[src/rtl/retire_stage_if.sv]
// ROB-head / retire-stage bus: oldest-first head window in, retire count and
// registered architectural-map / free-list commit traffic out.
interface retire_stage_if #(
    parameter int N                = 3,
    parameter int PHYS_REG_ID_BITS = 6,
    parameter int ARCH_REG_BITS    = 5
);
    localparam int NUM_SCALAR_BITS = $clog2(N + 1);

    typedef struct packed {
        logic [ARCH_REG_BITS-1:0]    dest_reg_idx;
        logic [PHYS_REG_ID_BITS-1:0] T_new;
        logic [PHYS_REG_ID_BITS-1:0] T_old;
        logic                        halt;
        logic                        mispredict;
        logic [31:0]                 target_pc;
    } rob_packet_t;

    rob_packet_t [N-1:0]                    rob_outputs;
    logic [NUM_SCALAR_BITS-1:0]             rob_outputs_valid;
    logic [N-1:0]                           rob_complete;
    logic [NUM_SCALAR_BITS-1:0]             num_retiring;

    logic [N-1:0]                           arch_map_we;
    logic [N-1:0][ARCH_REG_BITS-1:0]        arch_map_idx;
    logic [N-1:0][PHYS_REG_ID_BITS-1:0]     arch_map_preg;
    logic [N-1:0]                           free_valid;
    logic [N-1:0][PHYS_REG_ID_BITS-1:0]     free_preg;

    // master: the ROB / commit consumers; slave: the retire stage itself
    modport master (
        output rob_outputs, rob_outputs_valid, rob_complete,
        input  num_retiring, arch_map_we, arch_map_idx, arch_map_preg,
               free_valid, free_preg
    );

    modport slave (
        input  rob_outputs, rob_outputs_valid, rob_complete,
        output num_retiring, arch_map_we, arch_map_idx, arch_map_preg,
               free_valid, free_preg
    );
endinterface

[src/rtl/retire_stage.sv]
// In-order retire stage: picks how many head ROB entries commit this cycle,
// registers the map/free-list writes, and sequences mispredict recovery and halt.

// Per-slot eligibility and commit qualification.
module retire_lane #(
    parameter int ARCH_REG_BITS = 5
) (
    input  logic                     in_range,
    input  logic                     complete,
    input  logic                     halt,
    input  logic                     mispredict,
    input  logic [ARCH_REG_BITS-1:0] dest_reg_idx,
    input  logic                     retire,
    output logic                     ready,
    output logic                     stop,
    output logic                     commit
);
    assign ready  = in_range & complete;
    assign stop   = halt | mispredict;
    // r0 is hardwired, so it neither claims a new mapping nor frees the old one
    assign commit = retire & (dest_reg_idx != '0);
endmodule

module retire_stage #(
    parameter int N                = 3,
    parameter int PHYS_REG_ID_BITS = 6,
    parameter int ARCH_REG_BITS    = 5,
    parameter int CNT_BITS         = 32
) (
    input  logic                clock,
    input  logic                reset,
    retire_stage_if.slave       bus,
    output logic                flush,
    output logic [31:0]         redirect_pc,
    output logic                halted,
    output logic [CNT_BITS-1:0] retired_count
);
    localparam int NUM_SCALAR_BITS = $clog2(N + 1);

    typedef enum logic [1:0] {RUN, RECOVER, HALTED} state_t;

    state_t                     state;
    logic [N-1:0]               ready;
    logic [N-1:0]               stop;
    logic [N-1:0]               retire;
    logic [N-1:0]               commit;
    logic [NUM_SCALAR_BITS-1:0] k;
    logic                       go;
    logic                       last_halt;
    logic                       last_mp;
    logic [31:0]                last_pc;

    for (genvar i = 0; i < N; i++) begin : g_lane
        retire_lane #(.ARCH_REG_BITS(ARCH_REG_BITS)) u_lane (
            .in_range     (NUM_SCALAR_BITS'(i) < bus.rob_outputs_valid),
            .complete     (bus.rob_complete[i]),
            .halt         (bus.rob_outputs[i].halt),
            .mispredict   (bus.rob_outputs[i].mispredict),
            .dest_reg_idx (bus.rob_outputs[i].dest_reg_idx),
            .retire       (retire[i]),
            .ready        (ready[i]),
            .stop         (stop[i]),
            .commit       (commit[i])
        );
    end

    // Oldest-first scan: the retiring set is a prefix that ends at the first
    // not-ready entry or just after the first halt/mispredict.
    always_comb begin
        retire    = '0;
        k         = '0;
        last_halt = 1'b0;
        last_mp   = 1'b0;
        last_pc   = '0;
        go        = (state == RUN) && !reset;
        for (int i = 0; i < N; i++) begin
            if (go && ready[i]) begin
                retire[i] = 1'b1;
                k         = k + NUM_SCALAR_BITS'(1);
                last_halt = bus.rob_outputs[i].halt;
                last_mp   = bus.rob_outputs[i].mispredict;
                last_pc   = bus.rob_outputs[i].target_pc;
                if (stop[i]) go = 1'b0;
            end else begin
                go = 1'b0;
            end
        end
    end

    assign bus.num_retiring = k;

    always_ff @(posedge clock or posedge reset) begin
        if (reset) begin
            state             <= RUN;
            bus.arch_map_we   <= '0;
            bus.arch_map_idx  <= '0;
            bus.arch_map_preg <= '0;
            bus.free_valid    <= '0;
            bus.free_preg     <= '0;
            flush             <= 1'b0;
            redirect_pc       <= '0;
            halted            <= 1'b0;
            retired_count     <= '0;
        end else begin
            bus.arch_map_we <= commit;
            bus.free_valid  <= commit;
            for (int j = 0; j < N; j++) begin
                bus.arch_map_idx[j]  <= bus.rob_outputs[j].dest_reg_idx;
                bus.arch_map_preg[j] <= bus.rob_outputs[j].T_new;
                bus.free_preg[j]     <= bus.rob_outputs[j].T_old;
            end
            retired_count <= retired_count + CNT_BITS'(k);
            flush         <= 1'b0;

            case (state)
                RUN: begin
                    // halt outranks a mispredict on the same entry: no redirect
                    if (last_halt) begin
                        state  <= HALTED;
                        halted <= 1'b1;
                    end else if (last_mp) begin
                        state       <= RECOVER;
                        flush       <= 1'b1;
                        redirect_pc <= last_pc;
                    end
                end
                RECOVER: state <= RUN;
                HALTED:  state <= HALTED;
                default: state <= RUN;
            endcase
        end
    end
endmodule
[src/flat_wrapper.sv]
// flat-port wrapper written by rule: the top's interface ports become plain ports
module retire_stage_flat 
#(
    parameter int N                = 3,
    parameter int PHYS_REG_ID_BITS = 6,
    parameter int ARCH_REG_BITS    = 5,
    parameter int CNT_BITS         = 32
)
  (clock, reset, flush, redirect_pc, halted, retired_count, bus_rob_outputs, bus_rob_outputs_valid, bus_rob_complete, bus_num_retiring, bus_arch_map_we, bus_arch_map_idx, bus_arch_map_preg, bus_free_valid, bus_free_preg);
  retire_stage_if #(.N(N), .PHYS_REG_ID_BITS(PHYS_REG_ID_BITS), .ARCH_REG_BITS(ARCH_REG_BITS)) bus_i ();
  input  logic clock;
  input  logic reset;
  output logic flush;
  output logic [31:0] redirect_pc;
  output logic halted;
  output logic [CNT_BITS-1:0] retired_count;
  input wire logic [$bits(bus_i.rob_outputs)-1:0] bus_rob_outputs;
  input wire logic [$bits(bus_i.rob_outputs_valid)-1:0] bus_rob_outputs_valid;
  input wire logic [$bits(bus_i.rob_complete)-1:0] bus_rob_complete;
  output wire logic [$bits(bus_i.num_retiring)-1:0] bus_num_retiring;
  output wire logic [$bits(bus_i.arch_map_we)-1:0] bus_arch_map_we;
  output wire logic [$bits(bus_i.arch_map_idx)-1:0] bus_arch_map_idx;
  output wire logic [$bits(bus_i.arch_map_preg)-1:0] bus_arch_map_preg;
  output wire logic [$bits(bus_i.free_valid)-1:0] bus_free_valid;
  output wire logic [$bits(bus_i.free_preg)-1:0] bus_free_preg;
  assign bus_i.rob_outputs = bus_rob_outputs;
  assign bus_i.rob_outputs_valid = bus_rob_outputs_valid;
  assign bus_i.rob_complete = bus_rob_complete;
  assign bus_num_retiring = bus_i.num_retiring;
  assign bus_arch_map_we = bus_i.arch_map_we;
  assign bus_arch_map_idx = bus_i.arch_map_idx;
  assign bus_arch_map_preg = bus_i.arch_map_preg;
  assign bus_free_valid = bus_i.free_valid;
  assign bus_free_preg = bus_i.free_preg;
  retire_stage #(.N(N), .PHYS_REG_ID_BITS(PHYS_REG_ID_BITS), .ARCH_REG_BITS(ARCH_REG_BITS), .CNT_BITS(CNT_BITS)) u_core (.clock(clock), .reset(reset), .bus(bus_i), .flush(flush), .redirect_pc(redirect_pc), .halted(halted), .retired_count(retired_count));
endmodule
[config.mk]
export PLATFORM = asap7
export DESIGN_NAME = retire_stage_flat
export DESIGN_NICKNAME = d
export VERILOG_FILES = /design/src/rtl/retire_stage_if.sv /design/src/rtl/retire_stage.sv /design/src/flat_wrapper.sv
export SDC_FILE = /design/constraint.sdc
export NUM_CORES = 1
export LEC_CHECK = 0
export BUFFER_PORTS_ARGS = -buffer_cell BUFx3_ASAP7_75t_R
export CAP_MARGIN = 20
export CORE_ASPECT_RATIO = 0.8
export CORE_UTILIZATION = 54
export CORNER = WC
export DETAILED_ROUTE_END_ITERATION = 10
export GPL_ROUTABILITY_DRIVEN = 0
export PLACE_DENSITY = 0.87
export SETUP_SLACK_MARGIN = 20.0
export SYNTH_ARGS = -nofsm -noshare
export SYNTH_HDL_FRONTEND = slang
export SYNTH_HIERARCHICAL = 1
export SYNTH_MINIMUM_KEEP_SIZE = 0
export SYNTH_SLANG_ARGS = --single-unit
[constraint.sdc]
# times in ps, capacitances in fF
create_clock -name clock -period 2430 [get_ports clock]
set_input_delay 486 -clock clock [delete_from_list [all_inputs] [get_ports clock]]
set_output_delay 486 -clock clock [all_outputs]
set_load 5 [all_outputs]
* Yosys cells after proc, flatten, opt, wreduce, memory -nomap -nowiden
Index checks and enable logic that the tools add are counted.
Cells by class: $add $sub $neg 3, magnitude comparators 3, multiplexer cells 25, reductions and logical operators 11, equality and inequality tests 2, bitwise gates (word level) 9
Operators with widths (count):
- two-way mux 32 bit | 3
- adder 32 x 2 -> 32 bit | 1
- two-way mux 1 bit | 17
- nonzero test 5 bit | 3
- two-way mux 2 bit | 4
- AND 1 bit | 6
- logical AND 1 bit | 4
- < comparator 1 x 2 -> 1 bit (first input constant) | 2
- one-hot mux 2 bit (2 select lines) | 1
- inequality test 3 x 1 -> 1 bit (second input constant) | 1
- AND reduction 3 bit | 1
- adder 1 x 1 -> 2 bit (second input constant) | 1
- adder 2 x 1 -> 2 bit (second input constant) | 1
- == test 2 bit (second input constant) | 1
- logical NOT 2 bit | 1
- < comparator 2 bit (first input constant) | 1
- OR 1 bit | 2
- AND reduction 2 bit | 1
- logical NOT 1 bit | 1
- NOT 1 bit | 1
Word-level totals: word-level logic and storage cells 68, bits in registers 122, bits of input ports 160, output and inout port bits 125

* Depth between registers and ports, before layout
Gate-level depths: netlist (run 1).
depth after elaboration 11, depth in mapped cells 13

* Modules after synthesis
The synthesis (run 1) kept the hierarchy.
Modules (own cells, without submodules):
- retire_stage | cells each 560, area an instance 89.929 um^2, times used 1
- retire_lane | cells each 4, area an instance 0.379 um^2, times used 3

* Worst setup path after synthesis (run 1)
No wires, ideal clock.
path type in2out, start in reset, end out bus_num_retiring[1], slack 569.6 ps, arrival 1374.4 ps, data required time 1944.0 ps, buffers on the path 2, cell stages on the path 4, cell sequence INVx1 > AND5x2 > BUFx2 > BUFx2
On the way: word-level cells in the longest chain between the ends 8, elaborated cells between the ends (all ways) 14, those cells by class 2 x add/sub; 7 x mux; 5 x reduce/logical
Ends and longest elaborated chain:
- start, declared | RTL line flat_wrapper.sv:12 | input logic reset;
- logical NOT 1 bit (*) | RTL line retire_stage.sv:75 | go = (state == RUN) && !reset;
- logical AND 1 bit (*) | RTL line retire_stage.sv:75
- logical AND 1 bit or two-way mux 1 bit (tied branches) | RTL line retire_stage.sv:77, retire_stage.sv:83
- two-way mux 1 bit | RTL line retire_stage.sv:77 | if (go && ready[i]) begin
- adder 1 x 1 -> 2 bit, or another cell as far along | RTL line retire_stage.sv:79 | k = k + NUM_SCALAR_BITS'(1);
- two-way mux 2 bit or two-way mux 1 bit (tied branches) | RTL line retire_stage.sv:77
- adder 2 x 1 -> 2 bit or logical AND 1 bit (tied branches) | RTL line retire_stage.sv:79, retire_stage.sv:77
- two-way mux 2 bit (*) | RTL line retire_stage.sv:77
- end, declared | RTL line flat_wrapper.sv:20 | output wire logic [$bits(bus_i.num_retiring)-1:0] bus_num_retiring;
Every way passes the cells marked *; elsewhere a longest branch is shown, timed or not.

* Worst setup path after layout (run 1)
Same ends and word-level chain as after synthesis.

==> impl_metrics.env, run 1 <==
export IMPL_hpwl_mm=1.67
export IMPL_h_tree_depth=4
export IMPL_fill_cells=809
export IMPL_wl_per_cell_um=2.04
export IMPL_cap_violations=0
export IMPL_root_buffer="BUFx4"
export IMPL_die_w_um=16.5
export IMPL_drtAntennaViolNets=0
export IMPL_fmax_mhz=753
export IMPL_grt_use_m4=0.0481
export IMPL_cts_inserted_buffers=17
export IMPL_grt_pass1_wl_mm=3.35
export IMPL_vias=7022
export IMPL_slowest_stage="AND5x2"
export IMPL_worstSetupPathType="input pin to output port"
export IMPL_overflow=0
export IMPL_pin_count=285
export IMPL_stdcell_area_um2=127
export IMPL_fin_skew_ps=7.77
export IMPL_rsz0062_at_grt="no"
export IMPL_clk_latency_ps=122
export IMPL_cp_num_buf_inv=3
export IMPL_cp_required_ps=1944
export IMPL_vias_per_cell=6.60
export IMPL_drc_errors=0
export IMPL_grtUsagem2=0.250
export IMPL_clk_path_buf_depth=2
export IMPL_grt_max_degree=69
export IMPL_startpoint_type="input pin"
export IMPL_status="finished clean"
export IMPL_period_share=0.547
export IMPL_clock_sinks=122
export IMPL_grt_pass1_vias=6900
export IMPL_total_power_mw=0.0996
export IMPL_max_slew_margin=0.215
export IMPL_finalHoldViolations=0
export IMPL_grt_util_all_layers=0.120
export IMPL_diodes=0
export IMPL_area_growth_synth_to_final_pct=39.2
export IMPL_first_iter_violations=168
export IMPL_crit_path_max_incr_delay_ps=163
export IMPL_power_density_mw_per_mm2=787
export IMPL_grt_busiest_layer="M2"
export IMPL_pre_cts_ws_ps=1113
export IMPL_nNetsFinal=1129
export IMPL_yosysWarnings=36
export IMPL_max_vdd_ir_drop_mv=0.558
export IMPL_cp_top_family="simple AND/OR/NAND/NOR gates"
export IMPL_dieArea_um2=225
export IMPL_cp_common_cell="BUFx3"
export IMPL_cp_cell_sequence="BUFx3 > INVx4 > AND5x2 > BUFx3"
export IMPL_post_cts_resized=0
export IMPL_initial_core_util=0.554
export IMPL_hold_class="flip-flop to flip-flop"
export IMPL_routed_wirelength_mm=2.17
export IMPL_die_h_um=13.6
export IMPL_setup_slack_ps=1102
export IMPL_cts_setup_buffers=0
export IMPL_worst_slew_pin_slew_ps=251
export IMPL_grtUsagem3=0.229
export IMPL_placed_area_um2=122
export IMPL_p_leak_nw=1490
export IMPL_maxSlewViolCount=0
export IMPL_num_rows=42
export IMPL_fin_setup_tns_ps=0
export IMPL_coreArea_um2=164
export IMPL_cts_tree="built"
export IMPL_drive_gt1_frac=0.456
export IMPL_fin_crit_ps=1328
export IMPL_clk_pin_slew_worst_paths_ps=20
export IMPL_holdBufCountCts=0
export IMPL_worst_setup_path_end_kind="output port"
export IMPL_cp_max_fo=46
export IMPL_port_buffers=284
export IMPL_postSynthCellCount=571
export IMPL_first_pass_iters=4
export IMPL_crit_arrival_ps=842
export IMPL_avgSynthCellArea_um2=0.159
export IMPL_synth_area_um2=91.0
export IMPL_setup_viol=0
-- worst paths after layout --
| check | slack [ps] | depth (start not counted) | start | endpoint |
|---|---|---|---|---|
| max reg2reg | 1705 | 8 | u_core/state[1]$_DFFE_PP0P_ | u_core/retired_count[30]$_DFF_PP0_ |
| max in group asynchronous | 1833 | 3 | reset | u_core/bus.arch_map_preg[2]$_DFF_PP0_ |
| max | 1102 | 4 | reset | bus_num_retiring[1] |
| min | 81 | 1 | u_core/halted$_DFFE_PP0P_ | u_core/halted$_DFFE_PP0P_ |
| min in group asynchronous | 393 | 2 | reset | u_core/bus.arch_map_preg[12]$_DFF_PP0_ |
| min reg2reg | 81 | 1 | u_core/halted$_DFFE_PP0P_ | u_core/halted$_DFFE_PP0P_ |
-- layout by cell type, fill, tap and decap left out, types with 4 or more instances in the layout --
cell,n
AND3x1,35
OR4x1,7
BUFx8,4
BUFx2,9
NOR2x1,10
XNOR2x2,28
DFFASRHQNx1,122
OR3x1,12
TIEHIx1,122
AND2x2,10
INVx1,132
OA21x2,37
OAI21x1,35
OAI22x1,33
AND4x1,10
BUFx3,286
INVx3,6
AO31x2,33
BUFx10,17
-- stage by stage --
step / hold WS, ps / cells / util
floorplan: 78.3 / 692 / -
global placement: 80.5 / 1033 / 0.742
detailed placement: 82.4 / 1033 / 0.742
CTS: 82.3 / 1064 / 0.772
global route: 84.8 / 1064 / 0.772
finish: 81.2 / 1064 / 0.772
-- layout make-up --
cell class	instances	area, um2	area share
Clock inverter	6	0.437	0.00345
Inverter	133	5.86	0.0463
Clock buffer	25	4.49	0.0355
Multi-Input combinational cell	279	36.2	0.286
Timing Repair Buffer	293	25.6	0.202
Sequential cell	122	46.2	0.365
Tap cell	84	2.45	0.0193
Tie cell	122	5.34	0.0421
-- state kept, by name, indices dropped and copies added, names as in the netlist --
name,count
u_core/redirect_pc,32
u_core/retired_count,32
u_core/bus.arch_map_preg,18
u_core/bus.free_preg,18
u_core/bus.arch_map_idx,15
u_core/bus.free_valid,3
u_core/state,2
u_core/flush,1
u_core/halted,1
-- routing by layer --
layer | routed length, um | part of all wire | vias to the layer above
M1 | - | - | 2552
M2 | 670 | 0.31 | 3683
M3 | 1010 | 0.47 | 597
M4 | 291 | 0.13 | 190
M5 | 197 | 0.091 | 0
M6 | 0 | 0 | 0
M7 | 0 | 0 | -
-- report_power, final --
part	internal [mW]	switching, mW	total, mW	leakage [nW]
Combinational	0.00556	0.00679	0.0134	1070
Sequential	0.0376	0.000282	0.0382	324
Clock	0.0300	0.0180	0.0481	96.2
(Power assumes the default switching activity.)
==> inputs of run 2 (changes only) <==
- CORE_UTILIZATION: 54 -> 46
- PLACE_DENSITY: 0.87 -> 0.79
- clock period: 2430 -> 1125 ps (I/O delays scaled with it)
==> run 2 against run 1 <==
Non-clock buffer count is 2 higher. Largest cell class unchanged. Wire length rose by 1.8%. Final area increased by 0.60%. Core utilization decreased by 12 points. Clock-buffer cell count is 4 lower. Global-route usage is 1.6 points lower. Critical endpoint unchanged. First-iteration DRC count shrank 33%. Via count is 0.28% higher. Critical path depth grew 1. Sequential power grew 110%.
==> impl_metrics.env, run 2 (synthesis results as in run 1) <==
export IMPL_status="finished clean"
export IMPL_first_iter_violations=112
export IMPL_fin_skew_ps=8.40
export IMPL_rsz0062_at_grt="no"
export IMPL_pin_count=285
export IMPL_worst_slew_pin_slew_ps=246
export IMPL_fmax_mhz=1220
export IMPL_slowest_stage="BUFx2"
export IMPL_vias_per_cell=6.55
export IMPL_wl_m4_um=242
export IMPL_crit_arrival_ps=592
export IMPL_power_density_mw_per_mm2=1700
export IMPL_route_m3_wl_um=986
export IMPL_diodes=0
export IMPL_cp_max_fo=43
export IMPL_worst_setup_path_end_kind="output port"
export IMPL_die_h_um=14.6
export IMPL_hold_slack_ps=82.9
export IMPL_routed_wirelength_mm=2.21
export IMPL_initial_core_util=0.468
export IMPL_cp_top_family="buffers and inverters"
export IMPL_p_leak_nw=1500
export IMPL_final_cell_mix="285 x BUFx3, 132 x INVx1, 122 x DFFASRHQNx1, 122 x TIEHIx1, 37 x OA21x2"
export IMPL_placed_area_um2=122
export IMPL_holdBufCountCts=0
export IMPL_dieArea_um2=258
export IMPL_top_layer="M5"
export IMPL_cp_common_cell="BUFx3"
export IMPL_period_share=0.727
export IMPL_max_vdd_ir_drop_mv=1.23
export IMPL_finalHoldViolations=0
export IMPL_port_buffers=284
export IMPL_h_tree_depth=4
export IMPL_num_rows=46
export IMPL_cap_violations=0
export IMPL_area_growth_synth_to_final_pct=40.0
export IMPL_final_common_cell="BUFx3"
export IMPL_cp_required_ps=900
export IMPL_grt_max_degree=69
export IMPL_drc_errors=0
export IMPL_grt_pass1_wl_mm=3.41
export IMPL_first_pass_iters=4
export IMPL_clk_latency_ps=122
export IMPL_setup_viol=0
export IMPL_overflow=0
export IMPL_wl_per_cell_um=2.05
export IMPL_post_cts_resized=0
export IMPL_cts_tree="built"
export IMPL_root_buffer="BUFx4"
export IMPL_hpwl_mm=1.69
export IMPL_clock_sinks=122
export IMPL_hold_class="flip-flop to flip-flop"
export IMPL_fin_setup_tns_ps=0
export IMPL_maxSlewViolCount=0
export IMPL_worstSetupPathType="input pin to output port"
export IMPL_cp_cell_sequence="BUFx3 > INVx5 > AND5x2 > BUFx2 > BUFx3"
export IMPL_clk_path_buf_depth=2
export IMPL_vias=7042
export IMPL_cts_setup_buffers=0
export IMPL_final_core_util=0.655
export IMPL_clk_pin_slew_worst_paths_ps=22
export IMPL_drtAntennaViolNets=0
export IMPL_coreArea_um2=194
export IMPL_stdcell_area_um2=127
export IMPL_max_slew_margin=0.232
export IMPL_nNetsFinal=1131
export IMPL_grt_util_all_layers=0.104
export IMPL_drive_gt1_frac=0.458
export IMPL_cp_num_buf_inv=4
export IMPL_die_w_um=17.7
export IMPL_wl_m2_um=784
export IMPL_largestRegisters="u_core/redirect_pc x32, u_core/retired_count x32"
export IMPL_fin_crit_ps=817
export IMPL_startpoint_type="input pin"
export IMPL_grt_pass1_vias=6622
export IMPL_crit_path_max_incr_delay_ps=116
export IMPL_cts_inserted_buffers=17
[run 2: changes by cell type in the layout (fill, tap and decap cells not counted), sizes merged]
cell / previous run / this run
BUF: 318 / 316
CKINVDC: 0 / 1
INV: 139 / 143
[run 2: worst paths after layout]
check	endpoint	start	slack (ps)	cells after the start
min in group asynchronous	u_core/bus.arch_map_preg[11]$_DFF_PP0_	reset	126	2
max reg2reg	u_core/retired_count[30]$_DFF_PP0_	u_core/state[1]$_DFFE_PP0P_	486	10
max	bus_num_retiring[1]	reset	308	5
min	u_core/state[1]$_DFFE_PP0P_	u_core/state[1]$_DFFE_PP0P_	83	1
min reg2reg	u_core/state[1]$_DFFE_PP0P_	u_core/state[1]$_DFFE_PP0P_	83	1
max in group asynchronous	u_core/redirect_pc[27]$_DFFE_PP0P_	reset	816	3
[run 2: area by class of cell]
class / count / area, um2
inverters: 133 / 5.88
clock inverters: 11 / 1.24
well taps: 92 / 2.68
clock buffers: 21 / 4.02
multi-input cells: 279 / 36.2
flip-flops and latches: 122 / 46.2
repair buffers: 295 / 25.7
fillers: 999 / 67.1
tie cells: 122 / 5.34
[run 2: where the power goes]
group,internal [mW],leakage [nW],switching (mW)
logic,0.0120,1070,0.0147
registers,0.0810,324,0.000600
clock network,0.0619,99.4,0.0443
total,0.155,1500,0.0596
[run 2: stage by stage]
stage | power (mW) | setup WS, ps | std cells
3_3_place_gp | 0.111 | 290 | 1043
3_5_place_dp | 0.111 | 284 | 1043
5_1_grt | 0.222 | 291 | 1075
4_1_cts | 0.217 | 305 | 1075
2_1_floorplan | 0.0963 | 82.7 | 692
6_report | 0.216 | 308 | 1075
[run 2: metal layers]
metal  track usage  vias to the layer above
M1               -                     2557
M2           0.231                     3702
M3           0.189                      590
M4          0.0370                      193
M5          0.0576                        0
M6               0                        0
M7               0                        -
[run 2: worst reg2reg max path: cells and delay by family (launching register included)]
family / cells / stage delay [ps]
flops: 1 / 92
fa+ha+maj: 1 / 37
simple gates: 7 / 391
xor+xnor: 1 / 44
compound gates: 1 / 41
